### src/rtl/proc_pkg.sv
// Shared types for proc_core: opcodes, FSM states, flag bit positions and instruction field layout.
package proc_pkg;

   typedef enum logic [4:0] {
      OP_ADD  = 5'd0,
      OP_SUB  = 5'd1,
      OP_MUL  = 5'd2,
      OP_DIV  = 5'd3,
      OP_MOD  = 5'd4,
      OP_AND  = 5'd5,
      OP_OR   = 5'd6,
      OP_XOR  = 5'd7,
      OP_GT   = 5'd8,
      OP_LT   = 5'd9,
      OP_EQ   = 5'd10,
      OP_NE   = 5'd11,
      OP_MOV  = 5'd12,
      OP_SHL  = 5'd13,
      OP_SHR  = 5'd14,
      OP_LDI  = 5'd15,
      OP_IN   = 5'd16,
      OP_OUT  = 5'd17,
      OP_HALT = 5'd18
   } op_e;

   typedef enum logic [2:0] {
      ST_IDLE,
      ST_EXEC,
      ST_IO_IN,
      ST_IO_OUT,
      ST_HALT
   } state_e;

   localparam int FLG_Z = 0;
   localparam int FLG_C = 1;
   localparam int FLG_S = 2;
   localparam int FLG_P = 3;
   localparam int FLG_V = 4;

   localparam int OP_MSB  = 15;
   localparam int OP_LSB  = 11;
   localparam int RD_MSB  = 10;
   localparam int RD_LSB  = 8;
   localparam int RS_MSB  = 7;
   localparam int RS_LSB  = 5;
   localparam int IMM_MSB = 7;
   localparam int IMM_LSB = 0;
   localparam int REG_AW  = 3;

endpackage

### src/rtl/proc_if.sv
// Handshake bundle between proc_core and its instruction source / IO peripherals.
// master = source side (testbench, sequencer), slave = core side.
interface proc_if #(
   parameter int DATA_W = 8
);
   logic [15:0]       instr;
   logic              instr_valid;
   logic              instr_ready;
   logic [DATA_W-1:0] io_in;
   logic              io_in_valid;
   logic              io_in_ready;
   logic [DATA_W-1:0] io_out;
   logic              io_out_valid;
   logic              io_out_ready;
   logic [DATA_W-1:0] result;
   logic [4:0]        flags;
   logic              halted;

   modport master (
      output instr, instr_valid, io_in, io_in_valid, io_out_ready,
      input  instr_ready, io_in_ready, io_out, io_out_valid, result, flags, halted
   );

   modport slave (
      input  instr, instr_valid, io_in, io_in_valid, io_out_ready,
      output instr_ready, io_in_ready, io_out, io_out_valid, result, flags, halted
   );
endinterface

### src/rtl/proc_regfile.sv
// Register file: two combinational read ports, one synchronous write port, synchronous clear on rst.
module proc_regfile
   import proc_pkg::*;
#(
   parameter int DATA_W = 8,
   parameter int NREGS  = 8
) (
   input  logic              clk,
   input  logic              rst,
   input  logic [REG_AW-1:0] rd_a_addr,
   input  logic [REG_AW-1:0] rd_b_addr,
   output logic [DATA_W-1:0] rd_a_dat,
   output logic [DATA_W-1:0] rd_b_dat,
   input  logic              wr_vld,
   input  logic [REG_AW-1:0] wr_addr,
   input  logic [DATA_W-1:0] wr_dat
);
   logic [DATA_W-1:0] regs_q [NREGS];
   logic [DATA_W-1:0] regs_d [NREGS];

   assign rd_a_dat = regs_q[rd_a_addr];
   assign rd_b_dat = regs_q[rd_b_addr];

   always_comb begin
      regs_d = regs_q;
      if (wr_vld) regs_d[wr_addr] = wr_dat;
   end

   always_ff @(posedge clk) begin
      if (rst) begin
         for (int i = 0; i < NREGS; i++) regs_q[i] <= '0;
      end else begin
         regs_q <= regs_d;
      end
   end
endmodule

### src/rtl/proc_core.sv
// Multi-cycle execute core: ALU ops retire one edge after acceptance; IN/OUT stall until handshake.
// MUL/DIV/MOD exist only when PROC_MULDIV_EN is defined, otherwise opcodes 2-4 act as NOP.
module proc_core
   import proc_pkg::*;
#(
   parameter int DATA_W = 8,
   parameter int NREGS  = 8
) (
   input  logic  clk,
   input  logic  rst,
   proc_if.slave bus
);
   if (NREGS != 8) begin : g_nregs_chk
      $error("proc_core: NREGS must be 8");
   end
   if (DATA_W < 8) begin : g_width_chk
      $error("proc_core: DATA_W must be at least 8");
   end

   state_e            state_q, state_d;
   logic [15:0]       instr_q, instr_d;
   logic              instr_ready_q, instr_ready_d;
   logic              io_in_ready_q, io_in_ready_d;
   logic              io_out_valid_q, io_out_valid_d;
   logic [DATA_W-1:0] io_out_q, io_out_d;
   logic [DATA_W-1:0] result_q, result_d;
   logic [4:0]        flags_q, flags_d;
   logic              halted_q, halted_d;

   op_e               op;
   logic [REG_AW-1:0] rd_idx, rs_idx;
   logic [DATA_W-1:0] opa, opb, alu_res, wr_dat;
   logic              alu_c, alu_v, alu_wr, wr_vld;

   assign op     = op_e'(instr_q[OP_MSB:OP_LSB]);
   assign rd_idx = instr_q[RD_MSB:RD_LSB];
   assign rs_idx = instr_q[RS_MSB:RS_LSB];

   proc_regfile #(.DATA_W(DATA_W), .NREGS(NREGS)) u_regfile (
      .clk       (clk),
      .rst       (rst),
      .rd_a_addr (rd_idx),
      .rd_b_addr (rs_idx),
      .rd_a_dat  (opa),
      .rd_b_dat  (opb),
      .wr_vld    (wr_vld),
      .wr_addr   (rd_idx),
      .wr_dat    (wr_dat)
   );

   function automatic logic [4:0] mk_flags(input logic [DATA_W-1:0] res, input logic c,
                                           input logic v);
      logic [4:0] f;
      f        = '0;
      f[FLG_Z] = (res == '0);
      f[FLG_C] = c;
      f[FLG_S] = res[DATA_W-1];
      f[FLG_P] = ~^res;
      f[FLG_V] = v;
      return f;
   endfunction

`ifdef PROC_MULDIV_EN
   logic [2*DATA_W-1:0] prod;
   assign prod = (2*DATA_W)'(opa) * (2*DATA_W)'(opb);
`endif

   always_comb begin
      alu_res = '0;
      alu_c   = 1'b0;
      alu_v   = 1'b0;
      alu_wr  = 1'b1;
      case (op)
         OP_ADD: begin
            {alu_c, alu_res} = {1'b0, opa} + {1'b0, opb};
            alu_v = (opa[DATA_W-1] == opb[DATA_W-1]) && (alu_res[DATA_W-1] != opa[DATA_W-1]);
         end
         OP_SUB: begin
            alu_res = opa - opb;
            alu_c   = (opa < opb);
            alu_v   = (opa[DATA_W-1] != opb[DATA_W-1]) && (alu_res[DATA_W-1] != opa[DATA_W-1]);
         end
`ifdef PROC_MULDIV_EN
         OP_MUL: begin
            alu_res = prod[DATA_W-1:0];
            alu_c   = |prod[2*DATA_W-1:DATA_W];
         end
         OP_DIV: begin
            alu_c   = (opb == '0);
            alu_res = alu_c ? '1 : opa / opb;
         end
         OP_MOD: begin
            alu_c   = (opb == '0);
            alu_res = alu_c ? opa : opa % opb;
         end
`endif
         OP_AND:  alu_res = opa & opb;
         OP_OR:   alu_res = opa | opb;
         OP_XOR:  alu_res = opa ^ opb;
         OP_GT:   alu_res = DATA_W'(opa > opb);
         OP_LT:   alu_res = DATA_W'(opa < opb);
         OP_EQ:   alu_res = DATA_W'(opa == opb);
         OP_NE:   alu_res = DATA_W'(opa != opb);
         OP_MOV:  alu_res = opb;
         OP_SHL:  {alu_c, alu_res} = {opa, 1'b0};
         OP_SHR:  {alu_res, alu_c} = {1'b0, opa};
         OP_LDI:  alu_res = DATA_W'(instr_q[IMM_MSB:IMM_LSB]);
         default: alu_wr = 1'b0;
      endcase
   end

   always_comb begin
      state_d        = state_q;
      instr_d        = instr_q;
      instr_ready_d  = instr_ready_q;
      io_in_ready_d  = io_in_ready_q;
      io_out_valid_d = io_out_valid_q;
      io_out_d       = io_out_q;
      result_d       = result_q;
      flags_d        = flags_q;
      halted_d       = halted_q;
      wr_vld         = 1'b0;
      wr_dat         = alu_res;
      case (state_q)
         ST_IDLE: begin
            if (bus.instr_valid && instr_ready_q) begin
               instr_d       = bus.instr;
               instr_ready_d = 1'b0;
               if (op_e'(bus.instr[OP_MSB:OP_LSB]) == OP_HALT) begin
                  state_d  = ST_HALT;
                  halted_d = 1'b1;
               end else begin
                  state_d = ST_EXEC;
               end
            end
         end
         ST_EXEC: begin
            // IN/OUT park in their IO state; everything else retires here
            if (op == OP_IN) begin
               state_d       = ST_IO_IN;
               io_in_ready_d = 1'b1;
            end else if (op == OP_OUT) begin
               state_d        = ST_IO_OUT;
               io_out_d       = opa;
               io_out_valid_d = 1'b1;
            end else begin
               state_d       = ST_IDLE;
               instr_ready_d = 1'b1;
               if (alu_wr) begin
                  wr_vld   = 1'b1;
                  result_d = alu_res;
                  flags_d  = mk_flags(alu_res, alu_c, alu_v);
               end
            end
         end
         ST_IO_IN: begin
            if (bus.io_in_valid) begin
               wr_vld        = 1'b1;
               wr_dat        = bus.io_in;
               result_d      = bus.io_in;
               flags_d       = mk_flags(bus.io_in, 1'b0, 1'b0);
               io_in_ready_d = 1'b0;
               instr_ready_d = 1'b1;
               state_d       = ST_IDLE;
            end
         end
         ST_IO_OUT: begin
            if (bus.io_out_ready) begin
               io_out_valid_d = 1'b0;
               instr_ready_d  = 1'b1;
               state_d        = ST_IDLE;
            end
         end
         default: ;
      endcase
   end

   always_ff @(posedge clk) begin
      if (rst) begin
         state_q        <= ST_IDLE;
         instr_q        <= '0;
         instr_ready_q  <= 1'b1;
         io_in_ready_q  <= 1'b0;
         io_out_valid_q <= 1'b0;
         io_out_q       <= '0;
         result_q       <= '0;
         flags_q        <= '0;
         halted_q       <= 1'b0;
      end else begin
         state_q        <= state_d;
         instr_q        <= instr_d;
         instr_ready_q  <= instr_ready_d;
         io_in_ready_q  <= io_in_ready_d;
         io_out_valid_q <= io_out_valid_d;
         io_out_q       <= io_out_d;
         result_q       <= result_d;
         flags_q        <= flags_d;
         halted_q       <= halted_d;
      end
   end

   assign bus.instr_ready  = instr_ready_q;
   assign bus.io_in_ready  = io_in_ready_q;
   assign bus.io_out_valid = io_out_valid_q;
   assign bus.io_out       = io_out_q;
   assign bus.result       = result_q;
   assign bus.flags        = flags_q;
   assign bus.halted       = halted_q;
endmodule
### src/flat_wrapper.sv
// flat-port wrapper written by rule: the top's interface ports become plain ports
module proc_core_flat import proc_pkg::*;
#(
   parameter int DATA_W = 8,
   parameter int NREGS  = 8
)
  (clk, rst, bus_instr, bus_instr_valid, bus_io_in, bus_io_in_valid, bus_io_out_ready, bus_instr_ready, bus_io_in_ready, bus_io_out, bus_io_out_valid, bus_result, bus_flags, bus_halted);
  proc_if #(.DATA_W(DATA_W)) bus_i ();
  input  logic clk;
  input  logic rst;
  input wire logic [$bits(bus_i.instr)-1:0] bus_instr;
  input wire logic [$bits(bus_i.instr_valid)-1:0] bus_instr_valid;
  input wire logic [$bits(bus_i.io_in)-1:0] bus_io_in;
  input wire logic [$bits(bus_i.io_in_valid)-1:0] bus_io_in_valid;
  input wire logic [$bits(bus_i.io_out_ready)-1:0] bus_io_out_ready;
  output wire logic [$bits(bus_i.instr_ready)-1:0] bus_instr_ready;
  output wire logic [$bits(bus_i.io_in_ready)-1:0] bus_io_in_ready;
  output wire logic [$bits(bus_i.io_out)-1:0] bus_io_out;
  output wire logic [$bits(bus_i.io_out_valid)-1:0] bus_io_out_valid;
  output wire logic [$bits(bus_i.result)-1:0] bus_result;
  output wire logic [$bits(bus_i.flags)-1:0] bus_flags;
  output wire logic [$bits(bus_i.halted)-1:0] bus_halted;
  assign bus_i.instr = bus_instr;
  assign bus_i.instr_valid = bus_instr_valid;
  assign bus_i.io_in = bus_io_in;
  assign bus_i.io_in_valid = bus_io_in_valid;
  assign bus_i.io_out_ready = bus_io_out_ready;
  assign bus_instr_ready = bus_i.instr_ready;
  assign bus_io_in_ready = bus_i.io_in_ready;
  assign bus_io_out = bus_i.io_out;
  assign bus_io_out_valid = bus_i.io_out_valid;
  assign bus_result = bus_i.result;
  assign bus_flags = bus_i.flags;
  assign bus_halted = bus_i.halted;
  proc_core #(.DATA_W(DATA_W), .NREGS(NREGS)) u_core (.clk(clk), .rst(rst), .bus(bus_i));
endmodule
### config.mk
export PLATFORM = ihp-sg13g2
export DESIGN_NAME = proc_core_flat
export DESIGN_NICKNAME = d
export VERILOG_FILES = /design/src/rtl/proc_pkg.sv /design/src/rtl/proc_if.sv /design/src/rtl/proc_regfile.sv /design/src/rtl/proc_core.sv /design/src/flat_wrapper.sv
export SDC_FILE = /design/constraint.sdc
export NUM_CORES = 1
export LEC_CHECK = 0
export BUFFER_PORTS_ARGS = -buffer_cell sg13g2_buf_2
export CAP_MARGIN = 20
export CORE_MARGIN = 18
export CORE_UTILIZATION = 40
export CTS_CLUSTER_DIAMETER = 50
export DETAILED_ROUTE_END_ITERATION = 10
export GPL_TIMING_DRIVEN = 0
export MAX_ROUTING_LAYER = Metal4
export SETUP_SLACK_MARGIN = 0.4
export SYNTH_ARGS = -nofsm -noshare
export SYNTH_HDL_FRONTEND = slang
export SYNTH_SLANG_ARGS = --single-unit
### constraint.sdc
create_clock -name clk -period 3.1 [get_ports clk]
set_input_delay 0.465 -clock clk [delete_from_list [all_inputs] [get_ports clk]]
set_output_delay 0.465 -clock clk [all_outputs]
set_load 0.1 [all_outputs]
==> summary.md, run 1 <==
| Metric | Value |
|---|---|
| DIE WIDTH | 225.6 um |
| Commonest cells after routing, fill and taps aside | nand2_1, buf_1, tiehi, dfrbpq_1, a21oi_1 |
| Post-DR vias/cell | 6.442 |
| Slack of the critical path | 0.3299 ns |
| DP Worst Slack | -0.4500 ns |
| Hold Vio Cnt, Final | 0 |
| Compound-Gate Fraction of Synth Area | 0.1569 |
| Routed via count | 8516 |
| Die Y | 225.6 um |
| H-tree Lvls | 4 |
| Routed Metal3 length | 17300 um |
| Largest net degree at the start of global routing | 17 |
| Sequential area share after synthesis | 0.3644 |
| Largest cells by area after synthesis | dfrbpq_1, nand2_1, a21oi_1 |
| Yosys reg bits | 107 |
| Syn Inst Count | 1015 |
| # DRC | 0 |
| # Max-Cap Violations | 0 |
| Leak | 1146 nW |
| Ys flop type | dfrbpq_1 |
| First-pass GRT wire length | 60260 um |
| Area share of and/or/nand/nor cells after synthesis | 0.2739 |
| Minimum clock period | 2.770 ns |
| Clk Latency, worst-skew pair | 0.31 ns |
| Crit path capture type | register |
| Die area | 50910 um^2 |
| Final setup skew | 0.003499 ns |
| Sequential Power Share | 0.490 |
| Finish-stage setup viols | 0 |
| Sink Count | 107 |
| Crit path kind | register to register |
| WL/cell | 31.09 um |
| TritonRoute pass-1 iters | 5 |
| Worst slew pin tran | 0.7230 ns |
| Max_slew headroom | 0.7116 |
| Peak Freq | 361.0 MHz |
| Crit share post-route | 0.8936 |
| Grt ovf | 0 |
| Worst Reg2Reg Path Length in Cells | 18 |
| Post-synth top area share | 0.3644 |
| Worst hold path depth | 2 |
| Min Hold Slack | 0.2961 ns |
| Final RePlAce weighted congestion | 0.6048 |
| CTS clk-pin slew, worst paths | 0.03 ns |
| WL final | 41100 um |
| Detailed Route Iter0 Violations | 698 |
| XOR/XNOR share of the synthesized area | 0.02119 |
| Yosys warnings | 1 |
| Initial antenna violation count | 0 |
| Cell taking the most area after synthesis | dfrbpq_1 |
| CP required | 3.27 ns |
| Mux cell area share after synthesis | 0.1104 |
| Pint | 3.031 mW |
| Status | finished with violations |
| RSZ-0062 raised after global routing | yes |
| CP Data Arrival Time | 2.94 ns |
| CTS tree | done |
| Post-Place Cells | 1236 |
| Via count of the first global-routing pass | 8197 |
| PD cells | 215.9 nW/um^2 |
| Max-fanout violation count | 1 |
| Switching Share | 0.2341 |
| Post-synthesis cell type count | 38 |
| Max clock buf depth | 2 |
| WL Metal2 | 19860 um |
| Metal4 WL | 3937 um |
| Critical path launch point type | register |
| IO Pins | 54 |
| Switching power | 927.1 uW |
| Share of cells above drive strength 1 | 0.1959 |
| Failing checks | max-fanout violations |
| Finished Layout Cells | 1322 |
| Initial core utilization | 0.4106 |
| Root Buffer | buf_8 |
| CORE AREA | 35030 um^2 |
| Largest family of logic cells by synthesized area | simple AND/OR/NAND/NOR gates |
| P&R area growth vs syn | 27.52% |
| Power Total | 3.959 mW |
| Commonest non-fill, non-tap cell in the layout | nand2_1 |
| HP Class | register to register |
| VDD IR max | 6.181 mV |
| Placed wire-length estimate | 31520 um |
| Number of routed nets with antenna violations | 0 |
| Clk pwr share | 0.303 |
| Fillers | 2026 |
| CTS Buf Count | 17 |
| Syn Std Cell Area | 14380 um^2 |
| Slew Limit Fails | 0 |
| Layout Nets | 1348 |
| Crit-path max FO | 8 |
| Antenna cells | 0 |
| Part of the power in combinational logic | 0.206 |
| GRT Util Overall | 0.1460 |
| Tapcells | 0 |
| FP Rows | 49 |
| Mapped Avg Cell Area | 14.17 um^2 |
| IO buf count | 52 |
[path summary, 6_finish.rpt]
| kind | slack, ns | end | start |
|---|---|---|---|
| min | 0.30 | u_core.bus.result[4] | u_core.bus.result[4] |
| max | 0.33 | u_core.bus.flags[3] | u_core.instr_q[5] |
| max reg2reg | 0.33 | u_core.bus.flags[3] | u_core.instr_q[5] |
| min reg2reg | 0.30 | u_core.bus.result[4] | u_core.bus.result[4] |
[Yosys cell counts (8+ instances only)]
master    number
nand2_1      212
a21oi_1      131
dfrbpq_1     107
nor2_1        96
buf_1         70
o21ai_1       50
mux2_1        36
nand3_1       29
nor3_1        26
mux4_1        24
and2_1        22
a22oi_1       21
inv_1         19
nor2b_1       17
a221oi_1      16
buf_2         16
xnor2_1       15
nand2b_1      14
or2_1         13
a21o_1        11
and3_1         8
nor4_1         8
or4_1          8
[sequential cells by signal, indices dropped and copies added (netlist names)]
register                 count
u_core.u_regfile.regs_q     64
u_core.instr_q              16
u_core.bus.io_out            8
u_core.bus.result            7
u_core.bus.flags             5
u_core.state_q               3
u_core.bus.halted            1
u_core.bus.instr_ready       1
u_core.bus.io_in_ready       1
u_core.bus.io_out_valid      1
[final cells by class]
class                           instances  area (um^2)  share of cell area
Clock buffer                           17        749.3             0.04085
Clock inverter                          5        27.22            0.001484
Timing Repair Buffer                  179         1831             0.09980
Sequential cell                       107         5244              0.2859
Buffer                                 99         1081             0.05895
Tie cell                              107        776.6             0.04233
Multi-Input combinational cell        788         8519              0.4644
Inverter                               20        116.1            0.006330
[routing by layer]
metal / vias to the layer above / track usage / share of wire
Metal1: 4110 / - / -
Metal2: 3936 / 0.2607 / 0.48
Metal3: 470 / 0.1580 / 0.42
Metal4: 0 / 0.01584 / 0.096
Metal5: - / - / 0
[kinds of logic (layout without fill, tap and decap cells)]
kind of cell / after synthesis / after routing
AOI/OAI and AO/OA: 230 / 230
xor gates and xnor gates: 21 / 21
buffers and inverters: 119 / 320
DFF: 107 / 107
muxes: 61 / 61
other: 1 / 107
and+or+nand+nor: 476 / 476
[repair_timing]
action                     CTS  global route
pin swaps                   36            56
hold buffers                 0             0
gates resized for setup     90            88
setup buffers               47            17
setup endpoints to repair   76            75
[critical path: stages, from the launching register on]
cell and delay [ns]:
dfrbpq_1 0.18, inv_1 0.27, mux2_1 0.25, buf_2 0.12, and2_1 0.09, buf_4 0.08
a221oi_1 0.21, or4_1 0.16, nand4_1 0.13, buf_2 0.13, a22oi_1 0.09, nand4_1 0.14
buf_2 0.13, and2_1 0.08, o21ai_1 0.15, and4_1 0.20, nor3_2 0.05, xor2_1 0.10
o21ai_1 0.09
[power by group through the flow]
stage	clock (mW)	combinational (mW)	sequential [mW]
after floorplan	0	0.438	2.01
after global placement	0	0.672	1.96
after detailed placement	0	0.711	1.96
after CTS	1.22	0.779	1.94
after global routing	1.27	0.872	1.94
final	1.20	0.817	1.94
[metrics by stage]
stage	TNS (ns)	area (um^2)	util
2_1_floorplan	0	15150	-
3_3_place_gp	0	15630	0.4461
3_5_place_dp	-10.77	16080	0.4591
4_1_cts	0	17780	0.5076
5_1_grt	0	18340	0.5237
6_report	0	18340	0.5237
No activity file was read; power rests on OpenSTA's default activity.
==> inputs of run 2 (changes only) <==
BUFFER_PORTS_ARGS = unset   (was -buffer_cell sg13g2_buf_2)
DONT_BUFFER_PORTS = 1   (was unset)
==> run 2 against run 1 <==
Against the previous run:
- the flow still finishes with violations (max-fanout violations)
- final area shrank 3.0%
- clock power is essentially flat
- maximum frequency shrank 0.22%
- cell count shrank 3.5%
- combinational power shrank 11%
- register-to-register slack is essentially flat
- clock skew grew 0.00071 ns
- sequential power grew 3%
- via count shrank 0.59%
- setup slack lost 0.0061 ns
- first-iteration DRC count grew 8.0%
- critical path type unchanged
- largest cell class unchanged
- largest power group unchanged
==> summary.md, run 2 (synthesized netlist as in run 1, its figures left out) <==
| Metric | Value |
|---|---|
| Clk Latency, worst-skew pair | 0.31 ns (about the same) |
| IO buf count | 0 (-100%) |
| CTS Buf Count | 17 (unchanged) |
| Placed wire-length estimate | 31470 um (-0.17%) |
| Commonest non-fill, non-tap cell in the layout | nand2_1 |
| Final RePlAce weighted congestion | 0.5881 (-2.8%) |
| Reg-to-reg setup timing slack | 0.32 ns (about the same) |
| FF-to-FF Start | u_core.instr_q[9] |
| GRT Util Overall | 0.1473 (+0.001311) |
| WL final | 41250 um (+0.37%) |
| Antenna cells | 0 (unchanged) |
| Finish-stage setup viols | 0 (unchanged) |
| Reg with most FFs | u_core.u_regfile.regs_q |
| H-tree Lvls | 4 (unchanged) |
| Critical Path Start | u_core.instr_q[9] |
| Layout Nets | 1302 (-3.4%) |
| Peak Freq | 360.2 MHz (-0.22%) |
| Minimum clock period | 2.776 ns (+0.006077 ns) |
| WL/cell | 32.33 um (+4.0%) |
| IO Pins | 54 (unchanged) |
| Via count of the first global-routing pass | 8130 (-0.82%) |
| Max-fanout violation count | 1 (unchanged) |
| Worst Reg2Reg Path Length in Cells | 22 (+4) |
| Number of routed nets with antenna violations | 0 (unchanged) |
| CTS tree | done |
| Slew Limit Fails | 0 (unchanged) |
| FP Rows | 49 (unchanged) |
| Die Y | 225.6 um (unchanged) |
| Post-DR vias/cell | 6.635 (+3.0%) |
| First-pass GRT wire length | 60360 um (+0.18%) |
| Initial core utilization | 0.4106 (unchanged) |
| Crit path kind | register to register |
| Initial antenna violation count | 0 (unchanged) |
| Critical path launch point type | register |
| # Max-Cap Violations | 0 (unchanged) |
| Fillers | 2069 (+2.1%) |
| Final Core Density | 0.5079 (-0.01580) |
| CORE AREA | 35030 um^2 (unchanged) |
| Placed Instance Area | 15610 um^2 (-2.9%) |
| RSZ-0062 raised after global routing | yes |
| TritonRoute pass-1 iters | 5 (unchanged) |
| Crit share post-route | 0.8955 (+0.001960) |
| Slack of the critical path | 0.3238 ns (-0.006077 ns) |
| CTS clk-pin slew, worst paths | 0.03 ns (about the same) |
| Failing checks | max-fanout violations |
| Reg area | 5249 um^2 (+0.10%) |
| Max reg flops | 64 (unchanged) |
| P&R area growth vs syn | 23.68% |
| CTS hold repair buffers | 0 (unchanged) |
| DIE WIDTH | 225.6 um (unchanged) |
| Max clock buf depth | 2 (unchanged) |
| VDD IR max | 7.485 mV (+21%) |
| Status | finished with violations |
| HP Class | primary input to register |
| Crit path capture type | register |
| Max_slew headroom | 0.6665 (-0.04515) |
| Area of the multi-input gates | 8379 um^2 (-1.6%) |
| PD cells | 221.6 nW/um^2 (+2.6%) |
| DP Worst Slack | -0.4543 ns (-0.004304 ns) |
| Worst slew pin tran | 0.8362 ns (+0.1132 ns) |
| Grt ovf | 0 (unchanged) |
| Hold Vio Cnt, Final | 0 (unchanged) |
| Worst R2R End | u_core.bus.flags[0] |
| Root Buffer | buf_8 |
| CP Data Arrival Time | 2.94 ns (about the same) |
| Commonest cells after routing, fill and taps aside | nand2_1, buf_1, a21oi_1, tiehi, dfrbpq_1 |
| Detailed Route Iter0 Violations | 754 (+8.0%) |
| Worst Setup EP | u_core.bus.flags[0] |
| Power Total | 3.942 mW (-0.45%) |
| # DRC | 0 (unchanged) |
| Die area | 50910 um^2 (unchanged) |
| Largest net degree at the start of global routing | 17 (unchanged) |
| Final setup skew | 0.004209 ns (+0.0007102 ns) |
| Leak | 1168 nW (+1.9%) |
| Routed via count | 8466 (-0.59%) |
| CP required | 3.26 ns (about the same) |
| Sink Count | 107 (unchanged) |
| Tapcells | 0 (unchanged) |
| Crit-path max FO | 8 (unchanged) |
| Share of cells above drive strength 1 | 0.1348 (-0.06112) |
| Design Area, Final | 17790 um^2 (-3.0%) |
==> run 2: cell count changes in the layout (fill, tap and decap cells not counted), moves of 3 or more <==
cell      previous run  this run
buf_2               97        34
nand2_1            191       208
nand2_2             21         4
buf_1              134       149
a21oi_1            101       115
a21oi_2             30        16
buf_4               15        18
dfrbpq_1           106       103
dfrbpq_2             1         4
==> run 2: timing repair <==
item                                    CTS  global route
pin swaps                                37            44
endpoints found under the setup margin   76            71
hold endpoints to repair                  0             0
gates resized for setup                  97            53
setup buffers                            49            21
==> run 2: area by class of cell <==
cell class | instances | share of cell area
Buffer | 99 | 0.06160
Clock buffer | 17 | 0.04212
Clock inverter | 5 | 0.001530
Inverter | 20 | 0.006629
Multi-Input combinational cell | 788 | 0.4710
Sequential cell | 107 | 0.2951
Tie cell | 107 | 0.04365
Timing Repair Buffer | 133 | 0.07843
==> run 2: layer usage <==
layer   up-vias  track usage  wire length (um)
Metal5        -            -                 0
Metal4        0      0.01868              4346
Metal3      493       0.1634             17770
Metal2     3941       0.2552             19130
Metal1     4032            -                 -
==> run 2: report_power, final <==
group / switching, mW / internal, mW
clock network: 0.430 / 0.779
registers: 0.0781 / 1.92
logic: 0.418 / 0.311
total: 0.926 / 3.01
==> run 2: through the flow <==
step / instances / hold slack (ns) / TNS, ns
floorplan: 1121 / 0.2773 / 0
global placement: 1121 / 0.2974 / 0
detailed placement: 1184 / 0.3025 / -11.54
CTS: 1255 / 0.2471 / 0
global route: 1276 / 0.2562 / 0
finish: 1276 / 0.2688 / 0
==> run 2: worst min path at each step <==
| stage | start | endpoint | slack, ns | cells after the start |
|---|---|---|---|---|
| 2_1_floorplan | u_core.instr_q[3] | u_core.instr_q[3] | 0.28 | 2 |
| 3_3_place_gp | u_core.u_regfile.regs_q[30] | u_core.u_regfile.regs_q[30] | 0.30 | 2 |
| 3_5_place_dp | u_core.instr_q[1] | u_core.instr_q[1] | 0.30 | 2 |
| 4_1_cts | bus_instr[13] | u_core.instr_q[13] | 0.25 | 2 |
| 5_1_grt | bus_instr[13] | u_core.instr_q[13] | 0.26 | 2 |
| 6_report | bus_instr[6] | u_core.instr_q[6] | 0.27 | 2 |
==> run 2: worst max-delay path, cell delays in order, from the launching register on <==
cell and delay (ns):
dfrbpq_2 0.18, buf_8 0.07, buf_16 0.08, buf_16 0.07
buf_16 0.07, nor2b_1 0.08, a22oi_1 0.14, buf_1 0.10
buf_1 0.08, nand4_1 0.13, buf_1 0.11, buf_1 0.09
a221oi_1 0.14, buf_2 0.12, nor4_2 0.05, nor2_2 0.10
nand3b_1 0.09, nand4_1 0.15, buf_2 0.13, buf_1 0.11
or4_1 0.21, or3_1 0.15, a221oi_1 0.14
==> inputs of run 3 (changes only) <==
ABC_AREA = 1   (was unset)
RECOVER_POWER = 25   (was unset)
SETUP_SLACK_MARGIN = 0.1   (was 0.4)
==> run 3 against run 2 <==
Against the previous run:
- the run still ends with max-fanout violations unresolved
- cell count fell by 7.5%
- synthesized area fell by 9.7%
- sequential power rose by 13%
- via count fell by 14%
- critical path depth rose by 10
- global-route usage fell by 2.0 points
- sequential share of layout area rose by 5.1 points
- final area fell by 15%
- wire length fell by 21%
- total power rose by 29%
- largest power group unchanged
==> summary.md, run 3 <==
| Metric | Value |
|---|---|
| Placed wire-length estimate | 26320 um (-16%) |
| WL final | 32570 um (-21%) |
| Most frequent cell after synthesis | o21ai_1 |
| GRT Util Overall | 0.1269 (-0.02037) |
| CP required | 3.29 ns (+0.03 ns) |
| DP Worst Slack | -0.3701 ns (+0.08421 ns) |
| Pint | 3.386 mW (+12%) |
| Max-fanout violation count | 1 (unchanged) |
| Max incr delay on CP | 0.19 ns (-0.02 ns) |
| Max reg flops | 64 (unchanged) |
| Cell taking the most area after synthesis | dfrbpq_1 |
| CTS tree | done |
| Syn Inst Count | 986 (-2.9%) |
| TritonRoute pass-1 iters | 5 (unchanged) |
| CORE AREA | 31890 um^2 (-9.0%) |
| IO buf count | 0 (unchanged) |
| Switching Share | 0.3316 (+0.09658) |
| CTS Buf Count | 17 (unchanged) |
| CP Data Arrival Time | 3.00 ns (+0.06 ns) |
| Final Core Density | 0.4748 (-0.03308) |
| H-tree Lvls | 4 (unchanged) |
| Die area | 46750 um^2 (-8.2%) |
| P&R area growth vs syn | 16.56% |
| Grt ovf | 0 (unchanged) |
| Sequential Power Share | 0.446 (-0.062) |
| Switching power | 1.680 mW (+81%) |
| Reg with most FFs | u_core.u_regfile.regs_q |
| Design Area, Final | 15140 um^2 (-15%) |
| Clk Latency, worst-skew pair | 0.31 ns (about the same) |
| Commonest cells after routing, fill and taps aside | o21ai_1, a21oi_1, nand2_1, dfrbpq_1, tiehi |
| Layout Nets | 1206 (-7.4%) |
| Crit path kind | register to register |
| Critical path's top delay family | simple AND/OR/NAND/NOR gates |
| Synth top cells by count | o21ai_1, a21oi_1, nand2_1 |
| Final RePlAce weighted congestion | 0.6063 (+3.1%) |
| Share of cells above drive strength 1 | 0.1017 (-0.03310) |
| Hold Vio Cnt, Final | 0 (unchanged) |
| Post-Place Cells | 1137 (-4.0%) |
| CTS hold repair buffers | 0 (unchanged) |
| WL/cell | 27.60 um (-15%) |
| Largest cells by area after synthesis | dfrbpq_1, o21ai_1, a21oi_1 |
| Post-synth top area share | 0.4035 (+0.03909) |
| Post-synthesis cell type count | 36 (-5.3%) |
| Peak Freq | 356.2 MHz (-1.1%) |
| Initial core utilization | 0.4073 (-0.003322) |
| Yosys reg bits | 107 (unchanged) |
| Status | finished with violations |
| Setup TNS | 0 ns (unchanged) |
| Max clock buf depth | 2 (unchanged) |
| Failing checks | max-fanout violations |
| Root Buffer | buf_8 |
| Crit share post-route | 0.9056 (+0.01011) |
| Worst slew pin tran | 0.5399 ns (-0.2963 ns) |
| Crit-path max FO | 8 (unchanged) |
| Detailed Route Iter0 Violations | 410 (-46%) |
| Via count of the first global-routing pass | 7165 (-12%) |
| Most used cell, CP | nand2_2 |
| Critical path buffers and inverters | 9 (-2) |
| Sequential area share after synthesis | 0.4035 (+0.03909) |
| # DRC | 0 (unchanged) |
| DIE WIDTH | 216.2 um (-4.2%) |
| Min Hold Slack | 0.2910 ns (+0.02229 ns) |
| HP Class | register to register |
| Largest net degree at the start of global routing | 17 (unchanged) |
| PD cells | 334.7 nW/um^2 (+51%) |
| Power Total | 5.068 mW (+29%) |
| VDD IR max | 5.196 mV (-31%) |
| Antenna cells | 0 (unchanged) |
| Tapcells | 0 (unchanged) |
| Ys flop type | dfrbpq_1 |
| Routed via count | 7261 (-14%) |
| Finish-stage setup viols | 0 (unchanged) |
| Post-DR vias/cell | 6.153 (-7.3%) |
| Crit path capture type | register |
| Placed Instance Area | 14090 um^2 (-9.8%) |
| Max_slew headroom | 0.7847 (+0.1182) |
| Final setup skew | 0.02008 ns (+0.01587 ns) |
| Clk pwr share | 0.235 (-0.072) |
| CTS clk-pin slew, worst paths | 0.03 ns (about the same) |
| Slew Limit Fails | 0 (unchanged) |
| Initial antenna violation count | 0 (unchanged) |
| Mapped Avg Cell Area | 13.18 um^2 (-7.0%) |
| Part of the power in combinational logic | 0.319 (+0.134) |
| Commonest non-fill, non-tap cell in the layout | o21ai_1 |
| IO Pins | 54 (unchanged) |
| Leak | 1107 nW (-5.2%) |
| Minimum clock period | 2.808 ns (+0.03135 ns) |
| Sink Count | 107 (unchanged) |
| First-pass GRT wire length | 48990 um (-19%) |
| RSZ-0062 raised after global routing | no |
| Yosys warnings | 1 (unchanged) |
| Critical path launch point type | register |
| Finished Layout Cells | 1180 (-7.5%) |
| Die Y | 216.2 um (-4.2%) |
| FP Rows | 47 (-4.1%) |
| Syn Std Cell Area | 12990 um^2 (-9.7%) |
| # Max-Cap Violations | 0 (unchanged) |
| Number of routed nets with antenna violations | 0 (unchanged) |
| Slack of the critical path | 0.2925 ns (-0.03135 ns) |
| Crit-path slowest cell | dfrbpq_1 |
[run 3: final cells by class]
type / instances / area [um^2]
Fill cell: 1966 / 16750
Clock buffer: 17 / 749.3
Multi-Input combinational cell: 719 / 6514
Buffer: 55 / 665.9
Sequential cell: 107 / 5242
Tie cell: 107 / 776.6
Inverter: 104 / 615.1
Clock inverter: 5 / 27.22
Timing Repair Buffer: 66 / 553.4
[run 3: routing by layer]
layer,GRT usage,vias to the layer above,wire length (um)
Metal1,-,3687,-
Metal2,0.2172,3325,15690
Metal3,0.1532,249,15180
Metal4,0.002706,0,1705
Metal5,-,-,0
[run 3: final timing paths]
path	startpoint	end	slack, ns	cells after the start
worst max-delay path	u_core.instr_q[7]	u_core.bus.flags[3]	0.29	32
worst min-delay path	u_core.instr_q[1]	u_core.instr_q[1]	0.29	2
worst min register to register	u_core.instr_q[1]	u_core.instr_q[1]	0.29	2
worst max register to register	u_core.instr_q[7]	u_core.bus.flags[3]	0.29	32
[run 3: timing repair]
action,4_1_cts,5_1_grt
resized for setup,8,20
setup buffers,4,17
endpoints found under the setup margin,57,54
pin swaps,3,9
[run 3: cells by family after synthesis]
| group | share of synthesized area |
|---|---|
| flip-flops | 0.4035 |
| AO/OA/AOI/OAI | 0.2364 |
| XOR/XNOR | 0.01006 |
| other | 0.0005587 |
| buffers and inverters | 0.09805 |
| AND/OR/NAND/NOR | 0.2514 |
[run 3: worst register-to-register path: cells and delay by family (launching register included)]
kind | cells | stage delay [ns]
flip-flops | 1 | 0.19
AO/OA/AOI/OAI | 5 | 0.48
buffers and inverters | 9 | 0.79
AND/OR/NAND/NOR | 18 | 1.24
[run 3: power groups by stage]
stage / registers [mW] / logic [mW] / clock network, mW
3_3_place_gp: 2.28 / 1.43 / 0
4_1_cts: 2.26 / 1.51 / 1.21
3_5_place_dp: 2.28 / 1.47 / 0
2_1_floorplan: 2.25 / 1.08 / 0
6_report: 2.26 / 1.62 / 1.19
5_1_grt: 2.27 / 1.78 / 1.26
